<file path="src/rtl/uart_pkg.sv">
// uart_pkg: shared FSM state type, bit-counter width and parity helper for uart_core.
// Parity support in uart_core is compiled in with the UART_PARITY_EN macro.
package uart_pkg;

  // Common state set for both the TX and RX frame FSMs
  typedef enum logic [2:0] {
    ST_IDLE   = 3'd0,
    ST_START  = 3'd1,
    ST_DATA   = 3'd2,
    ST_PARITY = 3'd3,
    ST_STOP   = 3'd4
  } uart_state_t;

  // Largest supported data width and the counter wide enough to index it
  localparam int unsigned MAX_DATA_BITS = 8;
  localparam int unsigned BIT_CNT_W     = 3;

  // Parity bit to send/expect: XOR of the low nbits of data, inverted for odd parity
  function automatic logic parity_bit(input logic [MAX_DATA_BITS-1:0] data,
                                      input int unsigned               nbits,
                                      input logic                      odd);
    logic p;
    p = odd;
    for (int unsigned i = 0; i < MAX_DATA_BITS; i++) begin
      if (i < nbits) p = p ^ data[i];
    end
    return p;
  endfunction

endpackage

</file>
<file path="src/rtl/uart_sync_fifo.sv">
// sync_fifo: single-clock show-ahead FIFO with occupancy count.
// A push into a full FIFO is accepted when a pop happens in the same cycle.
module sync_fifo #(
  parameter int unsigned WIDTH = 8,
  parameter int unsigned DEPTH = 16
) (
  input  logic                     clk,
  input  logic                     rst,
  input  logic                     push,
  input  logic [WIDTH-1:0]         din,
  input  logic                     pop,
  output logic [WIDTH-1:0]         dout,
  output logic                     full,
  output logic                     empty,
  output logic [$clog2(DEPTH):0]   level
);

  localparam int unsigned AW = $clog2(DEPTH);
  localparam int unsigned LW = AW + 1;

  logic [WIDTH-1:0] mem [DEPTH];
  logic [AW-1:0]    wr_ptr;
  logic [AW-1:0]    rd_ptr;
  logic             do_push;
  logic             do_pop;

  assign full    = (level == LW'(DEPTH));
  assign empty   = (level == '0);
  assign do_pop  = pop & ~empty;
  assign do_push = push & (~full | do_pop);
  assign dout    = mem[rd_ptr];

  // Storage array; contents need no reset because level gates visibility
  always_ff @(posedge clk) begin
    if (do_push) mem[wr_ptr] <= din;
  end

  // Pointers wrap naturally modulo DEPTH; level tracks occupancy exactly
  always_ff @(posedge clk or posedge rst) begin
    if (rst) begin
      wr_ptr <= '0;
      rd_ptr <= '0;
      level  <= '0;
    end else begin
      if (do_push) wr_ptr <= wr_ptr + 1'b1;
      if (do_pop)  rd_ptr <= rd_ptr + 1'b1;
      case ({do_push, do_pop})
        2'b10:   level <= level + 1'b1;
        2'b01:   level <= level - 1'b1;
        default: level <= level;
      endcase
    end
  end

endmodule

</file>
<file path="src/rtl/uart_core.sv">
// uart_core: UART transceiver with TX/RX FIFOs, configurable frame format and
// frame/parity/overrun error pulses. Define UART_PARITY_EN to add a parity bit.
module uart_core
  import uart_pkg::*;
#(
  parameter int unsigned CLKS_PER_BIT = 104,
  parameter int unsigned DATA_BITS    = 8,
  parameter int unsigned STOP_BITS    = 1,
  parameter int unsigned FIFO_DEPTH   = 16,
  parameter int unsigned PARITY_ODD   = 0
) (
  input  logic                          clk,
  input  logic                          rst,
  input  logic [DATA_BITS-1:0]          tx_data,
  input  logic                          tx_valid,
  output logic                          tx_ready,
  output logic [DATA_BITS-1:0]          rx_data,
  output logic                          rx_valid,
  input  logic                          rx_ready,
  output logic                          tx_serial,
  input  logic                          rx_serial,
  output logic                          tx_active,
  output logic                          rx_frame_err,
  output logic                          rx_parity_err,
  output logic                          rx_overrun,
  output logic [$clog2(FIFO_DEPTH):0]   tx_level,
  output logic [$clog2(FIFO_DEPTH):0]   rx_level
);

  localparam int unsigned CNT_W = $clog2(STOP_BITS * CLKS_PER_BIT + 1);
  localparam logic [CNT_W-1:0]     BIT_END  = CNT_W'(CLKS_PER_BIT - 1);
  localparam logic [CNT_W-1:0]     HALF_END = CNT_W'(CLKS_PER_BIT / 2 - 1);
  localparam logic [CNT_W-1:0]     STOP_END = CNT_W'(STOP_BITS * CLKS_PER_BIT - 1);
  localparam logic [BIT_CNT_W-1:0] LAST_BIT = BIT_CNT_W'(DATA_BITS - 1);

  if (CLKS_PER_BIT < 4 || DATA_BITS < 5 || DATA_BITS > MAX_DATA_BITS ||
      STOP_BITS < 1 || STOP_BITS > 2 || FIFO_DEPTH < 2 ||
      (FIFO_DEPTH & (FIFO_DEPTH - 1)) != 0 || PARITY_ODD > 1) begin : g_bad_params
    $error("uart_core: unsupported parameter combination");
  end

  // ---------------------------------------------------------------- TX side
  uart_state_t          tx_state;
  logic [CNT_W-1:0]     tx_cnt;
  logic [BIT_CNT_W-1:0] tx_bit;
  logic [DATA_BITS-1:0] tx_shift;
  logic [DATA_BITS-1:0] tx_fifo_dout;
  logic                 tx_fifo_full;
  logic                 tx_fifo_empty;
  logic                 tx_pop;
  logic                 tx_line;
`ifdef UART_PARITY_EN
  logic                 tx_par;
`endif

  assign tx_ready = ~tx_fifo_full;

  sync_fifo #(
    .WIDTH (DATA_BITS),
    .DEPTH (FIFO_DEPTH)
  ) u_tx_fifo (
    .clk   (clk),
    .rst   (rst),
    .push  (tx_valid & tx_ready),
    .din   (tx_data),
    .pop   (tx_pop),
    .dout  (tx_fifo_dout),
    .full  (tx_fifo_full),
    .empty (tx_fifo_empty),
    .level (tx_level)
  );

  // Fetch the next word when idle, or at the end of STOP for gapless frames
  always_comb begin
    tx_pop = 1'b0;
    if (!tx_fifo_empty) begin
      if (tx_state == ST_IDLE)                          tx_pop = 1'b1;
      else if (tx_state == ST_STOP && tx_cnt == STOP_END) tx_pop = 1'b1;
    end
  end

  // TX frame sequencer: START, DATA (LSB first), optional PARITY, STOP
  always_ff @(posedge clk or posedge rst) begin
    if (rst) begin
      tx_state <= ST_IDLE;
      tx_cnt   <= '0;
      tx_bit   <= '0;
      tx_shift <= '0;
    end else begin
      case (tx_state)
        ST_IDLE: begin
          if (tx_pop) begin
            tx_shift <= tx_fifo_dout;
            tx_cnt   <= '0;
            tx_state <= ST_START;
          end
        end
        ST_START: begin
          if (tx_cnt == BIT_END) begin
            tx_cnt   <= '0;
            tx_bit   <= '0;
            tx_state <= ST_DATA;
          end else begin
            tx_cnt <= tx_cnt + 1'b1;
          end
        end
        ST_DATA: begin
          if (tx_cnt == BIT_END) begin
            tx_cnt   <= '0;
            tx_shift <= tx_shift >> 1;
            if (tx_bit == LAST_BIT) begin
`ifdef UART_PARITY_EN
              tx_state <= ST_PARITY;
`else
              tx_state <= ST_STOP;
`endif
            end else begin
              tx_bit <= tx_bit + 1'b1;
            end
          end else begin
            tx_cnt <= tx_cnt + 1'b1;
          end
        end
`ifdef UART_PARITY_EN
        ST_PARITY: begin
          if (tx_cnt == BIT_END) begin
            tx_cnt   <= '0;
            tx_state <= ST_STOP;
          end else begin
            tx_cnt <= tx_cnt + 1'b1;
          end
        end
`endif
        ST_STOP: begin
          if (tx_cnt == STOP_END) begin
            tx_cnt <= '0;
            if (tx_pop) begin
              tx_shift <= tx_fifo_dout;
              tx_state <= ST_START;
            end else begin
              tx_state <= ST_IDLE;
            end
          end else begin
            tx_cnt <= tx_cnt + 1'b1;
          end
        end
        default: tx_state <= ST_IDLE;
      endcase
    end
  end

`ifdef UART_PARITY_EN
  // Parity is captured at fetch time because the shift register is consumed
  always_ff @(posedge clk or posedge rst) begin
    if (rst)         tx_par <= 1'b0;
    else if (tx_pop) tx_par <= parity_bit(MAX_DATA_BITS'(tx_fifo_dout), DATA_BITS,
                                          PARITY_ODD != 0);
  end
`endif

  // Line level implied by the current TX state
  always_comb begin
    tx_line = 1'b1;
    case (tx_state)
      ST_START:  tx_line = 1'b0;
      ST_DATA:   tx_line = tx_shift[0];
`ifdef UART_PARITY_EN
      ST_PARITY: tx_line = tx_par;
`endif
      default:   tx_line = 1'b1;
    endcase
  end

  // Registered pin drivers; reset forces the line idle-high immediately
  always_ff @(posedge clk or posedge rst) begin
    if (rst) begin
      tx_serial <= 1'b1;
      tx_active <= 1'b0;
    end else begin
      tx_serial <= tx_line;
      tx_active <= (tx_state != ST_IDLE);
    end
  end

  // ---------------------------------------------------------------- RX side
  uart_state_t          rx_state;
  logic [CNT_W-1:0]     rx_cnt;
  logic [BIT_CNT_W-1:0] rx_bit;
  logic [DATA_BITS-1:0] rx_shift;
  logic                 rx_meta;
  logic                 rx_sync;
  logic                 rx_prev;
  logic                 rx_fifo_full;
  logic                 rx_fifo_empty;
  logic                 rx_pop;
  logic                 rx_push;
  logic                 stop_sample;
  logic                 frame_bad;
  logic                 par_bad;
  logic                 overrun_now;
`ifdef UART_PARITY_EN
  logic                 rx_par_bit;
`endif

  assign rx_valid    = ~rx_fifo_empty;
  assign rx_pop      = rx_ready & rx_valid;
  assign stop_sample = (rx_state == ST_STOP) && (rx_cnt == BIT_END);

  sync_fifo #(
    .WIDTH (DATA_BITS),
    .DEPTH (FIFO_DEPTH)
  ) u_rx_fifo (
    .clk   (clk),
    .rst   (rst),
    .push  (rx_push),
    .din   (rx_shift),
    .pop   (rx_pop),
    .dout  (rx_data),
    .full  (rx_fifo_full),
    .empty (rx_fifo_empty),
    .level (rx_level)
  );

  // Two-flop synchroniser plus one delayed copy for falling-edge detection
  always_ff @(posedge clk or posedge rst) begin
    if (rst) begin
      rx_meta <= 1'b1;
      rx_sync <= 1'b1;
      rx_prev <= 1'b1;
    end else begin
      rx_meta <= rx_serial;
      rx_sync <= rx_meta;
      rx_prev <= rx_sync;
    end
  end

  // RX frame sequencer: mid-bit sampling, glitch rejection on START
  always_ff @(posedge clk or posedge rst) begin
    if (rst) begin
      rx_state   <= ST_IDLE;
      rx_cnt     <= '0;
      rx_bit     <= '0;
      rx_shift   <= '0;
`ifdef UART_PARITY_EN
      rx_par_bit <= 1'b0;
`endif
    end else begin
      case (rx_state)
        ST_IDLE: begin
          if (rx_prev && !rx_sync) begin
            rx_cnt   <= '0;
            rx_state <= ST_START;
          end
        end
        ST_START: begin
          if (rx_cnt == HALF_END) begin
            rx_cnt <= '0;
            rx_bit <= '0;
            rx_state <= rx_sync ? ST_IDLE : ST_DATA;
          end else begin
            rx_cnt <= rx_cnt + 1'b1;
          end
        end
        ST_DATA: begin
          if (rx_cnt == BIT_END) begin
            rx_cnt   <= '0;
            rx_shift <= {rx_sync, rx_shift[DATA_BITS-1:1]};
            if (rx_bit == LAST_BIT) begin
`ifdef UART_PARITY_EN
              rx_state <= ST_PARITY;
`else
              rx_state <= ST_STOP;
`endif
            end else begin
              rx_bit <= rx_bit + 1'b1;
            end
          end else begin
            rx_cnt <= rx_cnt + 1'b1;
          end
        end
`ifdef UART_PARITY_EN
        ST_PARITY: begin
          if (rx_cnt == BIT_END) begin
            rx_cnt     <= '0;
            rx_par_bit <= rx_sync;
            rx_state   <= ST_STOP;
          end else begin
            rx_cnt <= rx_cnt + 1'b1;
          end
        end
`endif
        ST_STOP: begin
          // Only the first stop bit is sampled; a second one just reads as idle
          if (rx_cnt == BIT_END) begin
            rx_cnt   <= '0;
            rx_state <= ST_IDLE;
          end else begin
            rx_cnt <= rx_cnt + 1'b1;
          end
        end
        default: rx_state <= ST_IDLE;
      endcase
    end
  end

  // Frame completion verdict at the stop-bit sample, highest priority first
  always_comb begin
    frame_bad   = 1'b0;
    par_bad     = 1'b0;
    overrun_now = 1'b0;
    rx_push     = 1'b0;
    if (stop_sample) begin
      if (!rx_sync) begin
        frame_bad = 1'b1;
`ifdef UART_PARITY_EN
      end else if (rx_par_bit != parity_bit(MAX_DATA_BITS'(rx_shift), DATA_BITS,
                                            PARITY_ODD != 0)) begin
        par_bad = 1'b1;
`endif
      end else if (rx_fifo_full && !rx_pop) begin
        overrun_now = 1'b1;
      end else begin
        rx_push = 1'b1;
      end
    end
  end

  // Error pulses appear in the cycle after the stop-bit sample
  always_ff @(posedge clk or posedge rst) begin
    if (rst) begin
      rx_frame_err <= 1'b0;
      rx_overrun   <= 1'b0;
    end else begin
      rx_frame_err <= frame_bad;
      rx_overrun   <= overrun_now;
    end
  end

`ifdef UART_PARITY_EN
  // Parity error pulse, aligned with the other error pulses
  always_ff @(posedge clk or posedge rst) begin
    if (rst) rx_parity_err <= 1'b0;
    else     rx_parity_err <= par_bad;
  end
`else
  assign rx_parity_err = par_bad;
`endif

endmodule
</file>
<file path="config.mk">
export PLATFORM = asap7
export DESIGN_NAME = uart_core
export DESIGN_NICKNAME = d
export VERILOG_FILES = /design/src/rtl/uart_pkg.sv /design/src/rtl/uart_sync_fifo.sv /design/src/rtl/uart_core.sv
export SDC_FILE = /design/constraint.sdc
export NUM_CORES = 1
export LEC_CHECK = 0
export BUFFER_PORTS_ARGS = -buffer_cell BUFx2_ASAP7_75t_R
export CAP_MARGIN = 20
export CORE_MARGIN = 1
export CORE_UTILIZATION = 47
export CORNER = BC
export DETAILED_ROUTE_END_ITERATION = 8
export PLACE_DENSITY = 0.63
export SLEW_MARGIN = 20
export SYNTH_ARGS = -nofsm -noshare
export SYNTH_HDL_FRONTEND = slang
export SYNTH_HIERARCHICAL = 1
export SYNTH_MINIMUM_KEEP_SIZE = 0
export SYNTH_SLANG_ARGS = --single-unit
</file>
<file path="constraint.sdc">
# times in ps, capacitances in fF
create_clock -name clk -period 445 [get_ports clk]
set_input_delay 22.25 -clock clk [delete_from_list [all_inputs] [get_ports clk]]
set_output_delay 22.25 -clock clk [all_outputs]
set_load 5 [all_outputs]
</file>
* Word-level counts from Yosys, hierarchy flattened
Memory sizes are Yosys's and may differ from the RTL's. Index checks and enable logic that the tools add are counted.
Storage, ports and cells: register bits 75, memory bits (writable) 256, output and inout bits 25, memories 2
Operators by class: $add $sub $neg 12, equality and inequality tests 29, multiplexer cells 51, bitwise logic cells 12, reduce and logical (&&, ||, !) cells 28
Memory list:
- u_rx_fifo.mem | words 16, bits a word 8, rd ports 1, clocked after memory_dff 0, wr ports 1, line uart_sync_fifo.sv:21 | logic [WIDTH-1:0] mem [DEPTH];
- u_tx_fifo.mem | words 16, bits a word 8, rd ports 1, clocked after memory_dff 0, wr ports 1, line uart_sync_fifo.sv:21
Operators with widths (number):
- 3-bit two-way mux | 16
- 7-bit two-way mux | 5
- 8-bit two-way mux | 3
- 3-bit one-hot mux with 4 select lines | 2
- 8-bit one-hot mux with 3 select lines | 1
- 7-bit one-hot mux with 3 select lines | 1
- 5-bit one-hot mux with 2 select lines | 2
- 2-bit != test, second input constant | 9
- 4-bit by 1-bit adder with 4-bit output, second input constant | 4
- 1-bit two-way mux | 16
- 7-bit by 1-bit adder with 7-bit output, second input constant | 2
- 7-bit equality test, second input constant | 2
- 7-bit one-hot mux with 2 select lines | 1
- 3-bit equality test, second input constant | 4
- 3-bit one-hot mux with 2 select lines | 2
- 5-bit by 1-bit adder with 5-bit output, second input constant | 2
- 5-bit equality test, second input constant | 2
- 5-bit zero test | 2
- 5-bit AND reduction | 2
- 2-bit nonzero test | 5
- 5-bit by 1-bit subtractor with 5-bit output, second input constant | 2
- 3-bit nonzero test | 3
- 4-bit AND reduction | 2
- 7-bit by 6-bit equality test with 1-bit output, second input constant | 1
- 18 further kinds | 41

* Logic depth before layout (Yosys ltp)
Gate-level depths: netlist of the first run.
depth after elaboration 11, gate-level depth with buffers 15, depth with buffers taken out 13

* Modules after synthesis
Netlist of the first run, hierarchy kept.
Modules (own cells, without submodules):
- sync_fifo | times used 2, cells an instance 817, area each 102.599 sq um, sequential area each 42.253 sq um
- uart_core | times used 1, cells an instance 290, area each 39.730 sq um, sequential area each 18.575 sq um

* Worst setup path after synthesis of the first run
Ideal clock, no wire load.
kind register -> register, start point register tx_cnt[0], end point register u_tx_fifo.level[3], setup time 14.9 ps, arrival time 337.6 ps, slack 92.5 ps, cell stages (with the launch flop) 16, path through DFFASRHQNx1 > OR3x1 > OR5x1 > BUFx3 > AOI21x1 > BUFx6f > INVx1 > OR3x1 > INVx1 > FAx1 > INVx1 > FAx1 > INVx1 > OR3x1 > AND2x2 > AO221x1
On the way: word-level cells in the longest chain between the ends 10, elaborated cells between the ends (all ways) 12
Ends and longest elaborated chain:
- start, declared | line uart_core.sv:44 | logic [CNT_W-1:0] tx_cnt;
- start signal, assigned | line uart_core.sv:104 | tx_cnt <= tx_cnt + 1'b1;
- start signal, assigned | line uart_core.sv:121 | tx_cnt <= tx_cnt + 1'b1;
- start signal, assigned | line uart_core.sv:144 | tx_cnt <= tx_cnt + 1'b1;
- 7-bit equality test * | line uart_core.sv:78 | else if (tx_state == ST_STOP && tx_cnt == STOP_END) tx_pop = 1'b1;
- 1-bit logical AND * | line uart_core.sv:78
- 1-bit two-way mux * | line uart_core.sv:78
- 1-bit two-way mux * | line uart_core.sv:77 | if (tx_state == ST_IDLE) tx_pop = 1'b1;
- 1-bit two-way mux * | line uart_core.sv:76 | if (!tx_fifo_empty) begin
- named net tx_pop | line uart_core.sv:50 | logic tx_pop;
- 1-bit AND * | line uart_sync_fifo.sv:29 | assign do_pop = pop & ~empty;
- 1-bit bitwise OR | line uart_sync_fifo.sv:30 | assign do_push = push & (~full | do_pop);
- 1-bit AND | line uart_sync_fifo.sv:30
- 2-bit by 1-bit equality test with 1-bit output or 2-bit equality test (tied branches) | line uart_sync_fifo.sv:47 | case ({do_push, do_pop})
- 5-bit one-hot mux with 2 select lines or 2-bit nonzero test (tied branches)
- end signal, assigned | line uart_sync_fifo.sv:48 | 2'b10: level <= level + 1'b1;
- end signal, assigned | line uart_sync_fifo.sv:49 | 2'b01: level <= level - 1'b1;
- end signal, assigned | line uart_sync_fifo.sv:50 | default: level <= level;
- end, declared | line uart_sync_fifo.sv:15 | output logic [$clog2(DEPTH):0] level
The timed path passes the listed nets; every way through them passes the cells marked *. A chain may end at the register's enable or synchronous reset.

* Final worst setup path of the first run
start point register u_rx_fifo.rd_ptr[0], end point output port rx_data[6]
On the way: word-level cells in the longest chain between the ends 1
Ends and longest elaborated chain:
- start, declared | line uart_sync_fifo.sv:23 | logic [AW-1:0] rd_ptr;
- start signal, assigned | line uart_sync_fifo.sv:46 | if (do_pop) rd_ptr <= rd_ptr + 1'b1;
- memory read 16 x 8 bit
- end, declared | line uart_core.sv:17 | output logic [DATA_BITS-1:0] rx_data,
Every way passes these cells.

==> results of run 1 <==
==> registers in the layout, summed over array words and instances, names as in the netlist <==
signal	count
rx_frame_err	1
u_tx_fifo/wr_ptr	4
rx_shift	8
rx_bit	3
u_rx_fifo/level	5
rx_state	3
tx_state	3
tx_shift	8
rx_prev	1
rx_sync	1
u_tx_fifo/level	5
tx_serial	1
u_rx_fifo/wr_ptr	4
u_rx_fifo/mem	128
tx_bit	3
tx_active	1
u_tx_fifo/mem	128
u_tx_fifo/rd_ptr	4
tx_cnt	7
u_rx_fifo/rd_ptr	4
rx_cnt	7
rx_meta	1
rx_overrun	1
==> through the flow <==
step	total power [mW]	setup WS [ps]	hold slack, ps
finish	4.28	51.3	1.80
global route	4.40	38.3	1.05
CTS	4.28	51.2	0.354
detailed placement	3.44	58.9	24.0
global placement	3.42	62.1	24.0
floorplan	3.22	92.5	12.3
==> cells by family (layout without fill, tap and decap cells) <==
kind of cell    after synthesis  after routing
fa+ha+maj                     4              4
buf+inv                     411            398
xor+xnor                     18             18
simple gates                575            575
compound gates              581            581
other cells                   4             76
flops                       331            331
==> worst max-delay path by stage <==
stage	start	endpoint	cells past startpoint	slack, ps
3_5_place_dp	tx_cnt[0]	u_tx_fifo/level[3]	13	59
6_report	u_rx_fifo/rd_ptr[0]	rx_data[6]	5	51
5_1_grt	tx_cnt[0]	u_tx_fifo/level[3]	13	38
4_1_cts	u_rx_fifo/rd_ptr[0]	rx_data[6]	5	51
2_1_floorplan	tx_cnt[0]	u_tx_fifo/level[3]	15	93
3_3_place_gp	tx_cnt[0]	u_tx_fifo/level[3]	13	62
==> worst max-delay path, stage by stage (launching register included) <==
cell,delay (ps)
DFFASRHQNx1_ASAP7_75t_R,105
INVx1_ASAP7_75t_R,68
OA211x2_ASAP7_75t_R,54
OA33x2_ASAP7_75t_R,31
AND3x1_ASAP7_75t_R,14
BUFx2_ASAP7_75t_R,20
==> cell type report <==
class / count / area (sq um) / area share [%]
repair buffers: 83 / 6.60 / 2.56
clock buffers: 24 / 6.91 / 2.68
inverters: 282 / 12.3 / 4.78
multi-input cells: 1178 / 120 / 46.4
flip-flops and latches: 331 / 103 / 40.0
well taps: 168 / 4.90 / 1.90
clock inverters: 9 / 1.12 / 0.435
tie cells: 76 / 3.32 / 1.29
==> timing repair <==
action | in CTS | in global routing
hold buffers | 19 | 2
endpoints found under the hold margin | 113 | 2
endpoints found under the setup margin | 0 | 0
==> synthesized netlist by cell type, types with 47 or more instances <==
master | instances | area (sq um)
AND3x1_ASAP7_75t_R | 134 | 11.7
AO21x1_ASAP7_75t_R | 187 | 16.4
AOI21x1_ASAP7_75t_R | 75 | 8.75
BUFx2_ASAP7_75t_R | 117 | 8.53
DFFASRHQNx1_ASAP7_75t_R | 75 | 28.4
DFFHQNx1_ASAP7_75t_R | 256 | 74.6
INVx1_ASAP7_75t_R | 282 | 12.3
NAND2x1_ASAP7_75t_R | 197 | 17.2
OA211x2_ASAP7_75t_R | 132 | 15.4
OA21x2_ASAP7_75t_R | 119 | 12.1
OR3x1_ASAP7_75t_R | 47 | 4.11
OR4x1_ASAP7_75t_R | 87 | 8.88
==> layer usage <==
layer  vias up  GRT usage [%]  share of wire, %
M1        6633              -                 -
M5           0           1.41               1.5
M2        9404           24.1                39
M6           0              0                 0
M7           -              0                 0
M3         838           22.2                52
M4          72           1.38               6.8
==> power by group <==
| group | internal [mW] | switching (mW) | total [mW] |
|---|---|---|---|
| registers | 1.53 | 0.256 | 1.78 |
| logic | 0.776 | 0.854 | 1.63 |
| clock network | 0.452 | 0.411 | 0.863 |
| total | 2.75 | 1.52 | 4.28 |
==> qor.yml, run 1 <==
number_of_distinct_library_cells_after_synthesis: 38
max_slew.worst_pin.slew_ps: 200
fin_area_sq_um: 258
design.portCount: 38
place_hpwl_microns: 3520
regToRegStartpoint: "tx_cnt[0]"
regToRegSetupSlack_ps: 52
cts_tree: "done"
cts_inserted_buffers: 19
post-route-period-util_pct: 88.5
min_path_type: "input port to asynchronous set/reset pin"
m3_length_microns: 2780
numClockSinks: 331
final_worst_path_period_need_ps: 394
final_common_cell: "INVx1_ASAP7_75t_R"
drt_iter0_drc: 488
worst_path_fanout_max: 30
post_synth_instance_area_sq_um: 245
start_util_pct: 47.4
final-instance-count-excl-fill: 2151
final.setup.tns_ps: 0
synth_cells: 1924
groute.usage.overall_pct: 10.2
place.detailed.instances: 2097
coreArea_sq_um: 517
floorplan.die_area_sq_um: 616
antennaDiodeCount: 0
finalSetupViolCount: 0
portBuffers: 36
cts.htree.levels: 1
synth_fa_ha_area_share_pct: 0.333
maxSlewHeadroom_pct: 37.4
cts_setup_buffers: 0
synth_flop_cell: "DFFHQNx1_ASAP7_75t_R"
synth-warning-count: 34
status: "finished, final reports clean"
drcViolationCount: 0
synthesized_area_per_cell_sq_um: 0.127
via_per_inst: 7.88
maxSlewViolCount: 0
worst-endpoint-arrival_ps: 371
synth-async-reset-ratio_pct: 22.7
startpoint_type: "flop"
timing_hold_violations_final: 0
utilization_pct: 49.9
area_growth_from_synthesis_to_layout_pct: 5.28
cts_repair_resize_count: 0
root_buffer_cell: "BUFx8_ASAP7_75t_R"
wire_length_of_the_first_global_routing_pass_microns: 8150
routed-via-count: 16947
cts-root-to-sink-buffers: 3
dpl-instance-area_sq_um: 248
die_width_microns: 24.8
first_pass_iters: 4
routability_congestion_estimate: 0.584
grt_max_degree: 84
detail-route-antenna-nets: 0
m2_length_microns: 2080
timing.rr.end: "u_tx_fifo/level[3]"
worst_setup_hold_path_clk_slew_ps: 21
crit_path_end_kind: "output port"
clock_latency_ps: 69
m4WireLength_microns: 360
rsz_0062_raised_after_global_routing: "false"
drv_cap: 0
mostFrequentLayoutCells: "282 x INVx1_ASAP7_75t_R, 256 x DFFHQNx1_ASAP7_75t_R, 197 x NAND2x1_ASAP7_75t_R"
synth-seq-cells: 331
synth_simple_gate_area_share_pct: 21.7
die_h_microns: 24.8
worst-endpoint-required_ps: 423
pwr_density_cell_nw_per_um2: 16600
grt_pass1_vias: 15088
share_of_cells_above_drive_strength_1_pct: 23.2
overflow: 0
synth_xor_xnor_area_share_pct: 1.18
timing.reg2reg.worst_path_depth: 13
layout.filler_cells: 2691
finalWirelength_microns: 5300
static-leakage-power_nw: 157
synth-compound-area-share_pct: 25.6
synth.yosys.seq_area_share_pct: 42.1
final_nets: 1988
post_drt_wl_per_cell_microns: 2.46
path_class: "flop to output port"
main_combinational_cell_family_by_area_after_synthesis: "compound AO/OA/AOI/OAI gates"
core.rowCount: 84
peakVddDrop_v: 0.00458
clock_skew_ps: 7.92
max_clock_freq_mhz: 2540
No activity file was read; power rests on OpenSTA's default activity.
==> run 2: changes to the inputs <==
==> constraint.sdc (replaced) <==
# times in ps, capacitances in fF
create_clock -name clk -period 480 [get_ports clk]
set_input_delay 24 -clock clk [delete_from_list [all_inputs] [get_ports clk]]
set_output_delay 24 -clock clk [all_outputs]
set_load 5 [all_outputs]
==> run 2 against run 1 <==
Compared with the run above: worst hold slack hardly changed; critical path type is now flop to flop; routed wire length rose by 0.79%; worst setup slack better by 19 ps; clock-buffer cell count increased by 3; via count rose by 0.45%; non-clock buffer count is 9 lower; critical path depth is 8 higher; die area did not move; flip-flop and latch count unchanged; first-iteration DRC count grew 15%.
==> qor.yml, run 2 (synthesized netlist as in run 1, its figures left out) <==
worst_setup_hold_path_clk_slew_ps: 19
design.portCount: 38
cts-root-to-sink-buffers: 3
maxSlewHeadroom_pct: 24.2
path_class: "flop to flop"
final.setup.tns_ps: 0
crit_path_end_kind: "flop"
groute.usage.overall_pct: 10.2
finalPower_mw: 3.95
share_of_cells_above_drive_strength_1_pct: 22.9
numClockSinks: 331
biggestRegsByFlops: "u_rx_fifo/mem x128, u_tx_fifo/mem x128"
pwr_density_cell_nw_per_um2: 15400
mostFrequentLayoutCells: "282 x INVx1_ASAP7_75t_R, 256 x DFFHQNx1_ASAP7_75t_R, 197 x NAND2x1_ASAP7_75t_R"
core.rowCount: 84
die_h_microns: 24.8
detail-route-antenna-nets: 0
cpLargestDelayFamily: "simple AND/OR/NAND/NOR gates"
status: "finished, final reports clean"
place_hpwl_microns: 3500
cts.htree.levels: 1
timing.critical_path.slowest_stage_cell: "DFFASRHQNx1_ASAP7_75t_R"
sequentialPowerShare_pct: 41.2
utilization_pct: 49.6
place.detailed.instances: 2093
static-leakage-power_nw: 156
root_buffer_cell: "BUFx8_ASAP7_75t_R"
place_worst_setup_slack_ps: 78.8
post_drt_wl_per_cell_microns: 2.49
antennaDiodeCount: 0
pwr-share-comb_pct: 39.2
first_pass_iters: 4
clock_latency_ps: 67
maxSlewViolCount: 0
area_growth_from_synthesis_to_layout_pct: 4.70
routability_congestion_estimate: 0.585
top_layer: "M5"
wire_length_of_the_first_global_routing_pass_microns: 8120
finalHoldWorstSlack_ps: 1.77
rsz_0062_raised_after_global_routing: "false"
worst-endpoint-required_ps: 532
m3_length_microns: 2760
fin_area_sq_um: 256
power_internal_mw: 2.54
routed-via-count: 17023
layout.filler_cells: 2671
power.share.clock_pct: 19.6
coreArea_sq_um: 517
final_worst_path_period_need_ps: 410
grt_pass1_vias: 14941
drcViolationCount: 0
min_path_type: "input port to flop"
final-instance-count-excl-fill: 2142
drt_iter0_drc: 560
max_clock_freq_mhz: 2440
final.setup.worst_slack_ps: 70.1
finalSetupViolCount: 0
cp_common_cell: "INVx1_ASAP7_75t_R"
clock_skew_ps: 6.20
cts_repair_resize_count: 0
grt_max_degree: 85
final_nets: 1979
m4WireLength_microns: 384
peakVddDrop_v: 0.00461
finalWirelength_microns: 5340
overflow: 0
timing.critical_path.cells: "OR3x1 > OR5x1 > AOI21x1 > INVx1 > OR3x1 > INVx1 > FAx1 > INVx1 > FAx1 > INVx1 > OR3x1 > AND2x2 > AO221x1"
cts_tree: "done"
drv_cap: 0
max_slew.worst_pin.slew_ps: 243
critical_path.n_buffers_inverters: 4
worst-endpoint-arrival_ps: 462
final_common_cell: "INVx1_ASAP7_75t_R"
m2_length_microns: 2090
post-route-period-util_pct: 85.4
timing_hold_violations_final: 0
power.switching_fraction_pct: 35.6
startpoint_type: "flop"
net-switching-power_mw: 1.40
floorplan.die_area_sq_um: 616
die_width_microns: 24.8
cts_inserted_buffers: 19
dpl-instance-area_sq_um: 248
via_per_inst: 7.95
timing.critical_path.slowest_cell_delay_ps: 56
worst_path_fanout_max: 15
cts_setup_buffers: 0
start_util_pct: 47.4
cts_hold_buf: 16
portBuffers: 36
-- run 2: worst paths after layout --
kind	start	to	slack, ps	cells past startpoint
min in group asynchronous	rst	u_tx_fifo/level[4]	7	4
hold reg to reg	rx_meta	rx_sync	31	1
setup reg to reg	tx_cnt[0]	u_tx_fifo/level[3]	70	13
hold / removal	tx_data[6]	u_tx_fifo/mem[2][6]	2	3
setup / recovery	tx_cnt[0]	u_tx_fifo/level[3]	70	13
max in group asynchronous	rst	rx_prev	366	5
-- run 2: layout make-up --
type                            count  area (sq um)  share of cell area, %
Timing Repair Buffer               74          5.95                   2.32
Tie cell                           76          3.32                   1.30
Sequential cell                   331           103                   40.2
Inverter                          282          12.3                   4.81
Clock inverter                      6         0.452                  0.176
Multi-Input combinational cell   1178           120                   46.6
Clock buffer                       27          6.81                   2.66
Tap cell                          168          4.90                   1.91
-- run 2: worst min-delay path, cell delays in order --
cell and delay, ps:
BUFx2_ASAP7_75t_R 10, BUFx2_ASAP7_75t_R 27, AO21x1_ASAP7_75t_R 22
-- run 2: per-layer routing --
metal | vias to the layer above | track usage [%]
M7 | - | 0
M6 | 0 | 0
M5 | 0 | 1.52
M4 | 68 | 1.42
M3 | 855 | 21.8
M2 | 9485 | 24.3
M1 | 6615 | -
-- run 2: power groups by stage --
| stage | clock network [mW] | logic, mW | registers [mW] |
|---|---|---|---|
| 5_1_grt | 0.806 | 1.61 | 1.64 |
| 4_1_cts | 0.781 | 1.53 | 1.63 |
| 6_report | 0.774 | 1.55 | 1.63 |
| 3_5_place_dp | 0 | 1.53 | 1.66 |
| 2_1_floorplan | 0 | 1.39 | 1.59 |
| 3_3_place_gp | 0 | 1.52 | 1.66 |
==> run 3: changes to the inputs <==
==> constraint.sdc (replaced) <==
# times in ps, capacitances in fF
create_clock -name clk -period 480 [get_ports clk]
set_input_delay 24 -clock clk [delete_from_list [all_inputs] [get_ports clk]]
set_output_delay 24 -clock clk [all_outputs]
set_load 2 [all_outputs]
==> run 3 against run 2 <==
Compared with the run above: maximum frequency is 1.0% lower; final cell count is 0.14% higher; global-route usage hardly changed; via count is 1.0% higher; critical path depth is 8 lower; critical endpoint is now rx_data[1]; clock skew is 2.1 ps higher; routed wire length is 0.15% higher; worst setup slack worse by 4.2 ps; worst hold slack better by 3.1 ps; utilization is 0.051 points higher; sequential power hardly changed; largest power group unchanged; combinational power is 5% lower.
==> qor.yml, run 3 (synthesized netlist as in run 1, its figures left out) <==
final.setup.tns_ps: 0
drv_cap: 0
cts_tree: "done"
place.detailed.instances: 2094
post-route-period-util_pct: 86.3
fin_area_sq_um: 257
clock_skew_ps: 8.33
static-leakage-power_nw: 156
maxSlewViolCount: 0
sequentialPowerShare_pct: 42.4
grt_max_degree: 85
timing.critical_path.cells: "INVx1 > OA211x2 > OA33x2 > AND3x1 > BUFx2"
cpLargestDelayFamily: "flip-flops"
timing_hold_violations_final: 0
worst_setup_hold_path_clk_slew_ps: 16
die_h_microns: 24.8
core.rowCount: 84
rsz_0062_raised_after_global_routing: "false"
cts.htree.levels: 1
worst-endpoint-required_ps: 456
die_width_microns: 24.8
cts_setup_buffers: 0
critical_path.n_buffers_inverters: 2
mostFrequentLayoutCells: "282 x INVx1_ASAP7_75t_R, 256 x DFFHQNx1_ASAP7_75t_R, 197 x NAND2x1_ASAP7_75t_R"
post_drt_wl_per_cell_microns: 2.49
routed-via-count: 17200
max_slew.worst_pin.slew_ps: 205
final-instance-count-excl-fill: 2145
floorplan.die_area_sq_um: 616
place_hpwl_microns: 3510
crit_path_end_kind: "output port"
power_internal_mw: 2.51
detail-route-antenna-nets: 0
peakVddDrop_v: 0.00471
design.portCount: 38
min_path_type: "input port to flop"
worst_path_fanout_max: 34
dpl-instance-area_sq_um: 248
drcViolationCount: 0
numClockSinks: 331
share_of_cells_above_drive_strength_1_pct: 23.0
antennaDiodeCount: 0
finalWirelength_microns: 5350
maxSlewHeadroom_pct: 35.8
root_buffer_cell: "BUFx8_ASAP7_75t_R"
groute.usage.overall_pct: 10.2
coreArea_sq_um: 517
start_util_pct: 47.4
portBuffers: 36
biggestRegsByFlops: "u_rx_fifo/mem x128, u_tx_fifo/mem x128"
routability_congestion_estimate: 0.585
power.share.clock_pct: 19.6
pwr_density_cell_nw_per_um2: 15100
power.switching_fraction_pct: 35.2
net-switching-power_mw: 1.36
wire_length_of_the_first_global_routing_pass_microns: 8120
startpoint_type: "flop"
drt_iter0_drc: 450
timing.critical_path.slowest_cell_delay_ps: 119
cts-root-to-sink-buffers: 3
final_common_cell: "INVx1_ASAP7_75t_R"
final_worst_path_period_need_ps: 414
first_pass_iters: 4
pwr-share-comb_pct: 38.0
path_class: "flop to output port"
timing.critical_path.slowest_stage_cell: "DFFASRHQNx1_ASAP7_75t_R"
finalSetupViolCount: 0
cts_repair_resize_count: 0
clock_latency_ps: 69
via_per_inst: 8.02
grt_pass1_vias: 14923
overflow: 0
final_nets: 1982
utilization_pct: 49.7
max_clock_freq_mhz: 2410
cts_inserted_buffers: 19
status: "finished, final reports clean"
area_growth_from_synthesis_to_layout_pct: 4.80
worst-endpoint-arrival_ps: 390
run 3: cell count changes in the layout (fill, tap and decap cells not counted), sizes merged:
cell     change
CKINVDC      +1
INV          +1
BUF          +1
run 3: metal layers:
| layer | wire (microns) | vias up | global-route usage, % |
|---|---|---|---|
| M7 | 0 | - | 0 |
| M6 | 0 | 0 | 0 |
| M5 | 83 | 0 | 1.40 |
| M4 | 332 | 73 | 1.32 |
| M3 | 2770 | 779 | 21.9 |
| M2 | 2160 | 9727 | 24.5 |
| M1 | - | 6621 | - |
run 3: layout make-up:
cell class / count / area [sq um]
Fill cell: 2700 / 260
Multi-Input combinational cell: 1178 / 120
Sequential cell: 331 / 103
Inverter: 282 / 12.3
Clock buffer: 25 / 6.40
Timing Repair Buffer: 77 / 6.18
Tap cell: 168 / 4.90
Tie cell: 76 / 3.32
Clock inverter: 8 / 0.889
run 3: worst paths after layout:
check	to	startpoint	slack, ps	cells after the start
worst max-delay path	rx_data[1]	u_rx_fifo/rd_ptr[0]	66	5
worst min-delay path	u_tx_fifo/mem[10][4]	tx_data[4]	5	3
worst max register to register	u_tx_fifo/level[3]	tx_cnt[0]	70	13
worst min register to register	rx_sync	rx_meta	31	1
max in group asynchronous	rx_prev	rst	370	5
min in group asynchronous	u_tx_fifo/level[3]	rst	7	4
run 3: worst register-to-register path, stage by stage (launching register included):
cell and delay (ps):
DFFASRHQNx1_ASAP7_75t_R 57, OR3x1_ASAP7_75t_R 32, OR5x1_ASAP7_75t_R 51, AOI21x1_ASAP7_75t_R 46, INVx1_ASAP7_75t_R 32, OR3x1_ASAP7_75t_R 35
INVx1_ASAP7_75t_R 20, FAx1_ASAP7_75t_R 21, INVx1_ASAP7_75t_R 19, FAx1_ASAP7_75t_R 23, INVx1_ASAP7_75t_R 14, OR3x1_ASAP7_75t_R 14
AND2x2_ASAP7_75t_R 14, AO221x1_ASAP7_75t_R 17
run 3: power by group through the flow:
| stage | combinational (mW) | sequential (mW) | clock [mW] |
|---|---|---|---|
| 2_1_floorplan | 1.34 | 1.59 | 0 |
| 3_3_place_gp | 1.45 | 1.68 | 0 |
| 3_5_place_dp | 1.46 | 1.68 | 0 |
| 4_1_cts | 1.47 | 1.64 | 0.771 |
| 5_1_grt | 1.53 | 1.66 | 0.801 |
| 6_report | 1.47 | 1.64 | 0.761 |
run 3: what timing repair did:
action / in CTS / in global routing
setup endpoints to repair: 0 / 0
hold buffers: 17 / 1
hold endpoints to repair: 104 / 1
run 3: through the flow:
stage                     setup WS, ps  hold WS, ps  total power, mW
after detailed placement          79.0         25.7             3.14
final                             65.9         4.87             3.88
after global placement            83.5         25.4             3.13
after floorplan                    129         14.0             2.93
after CTS                         65.5       0.0778             3.88
after global routing              48.4        0.663             3.99
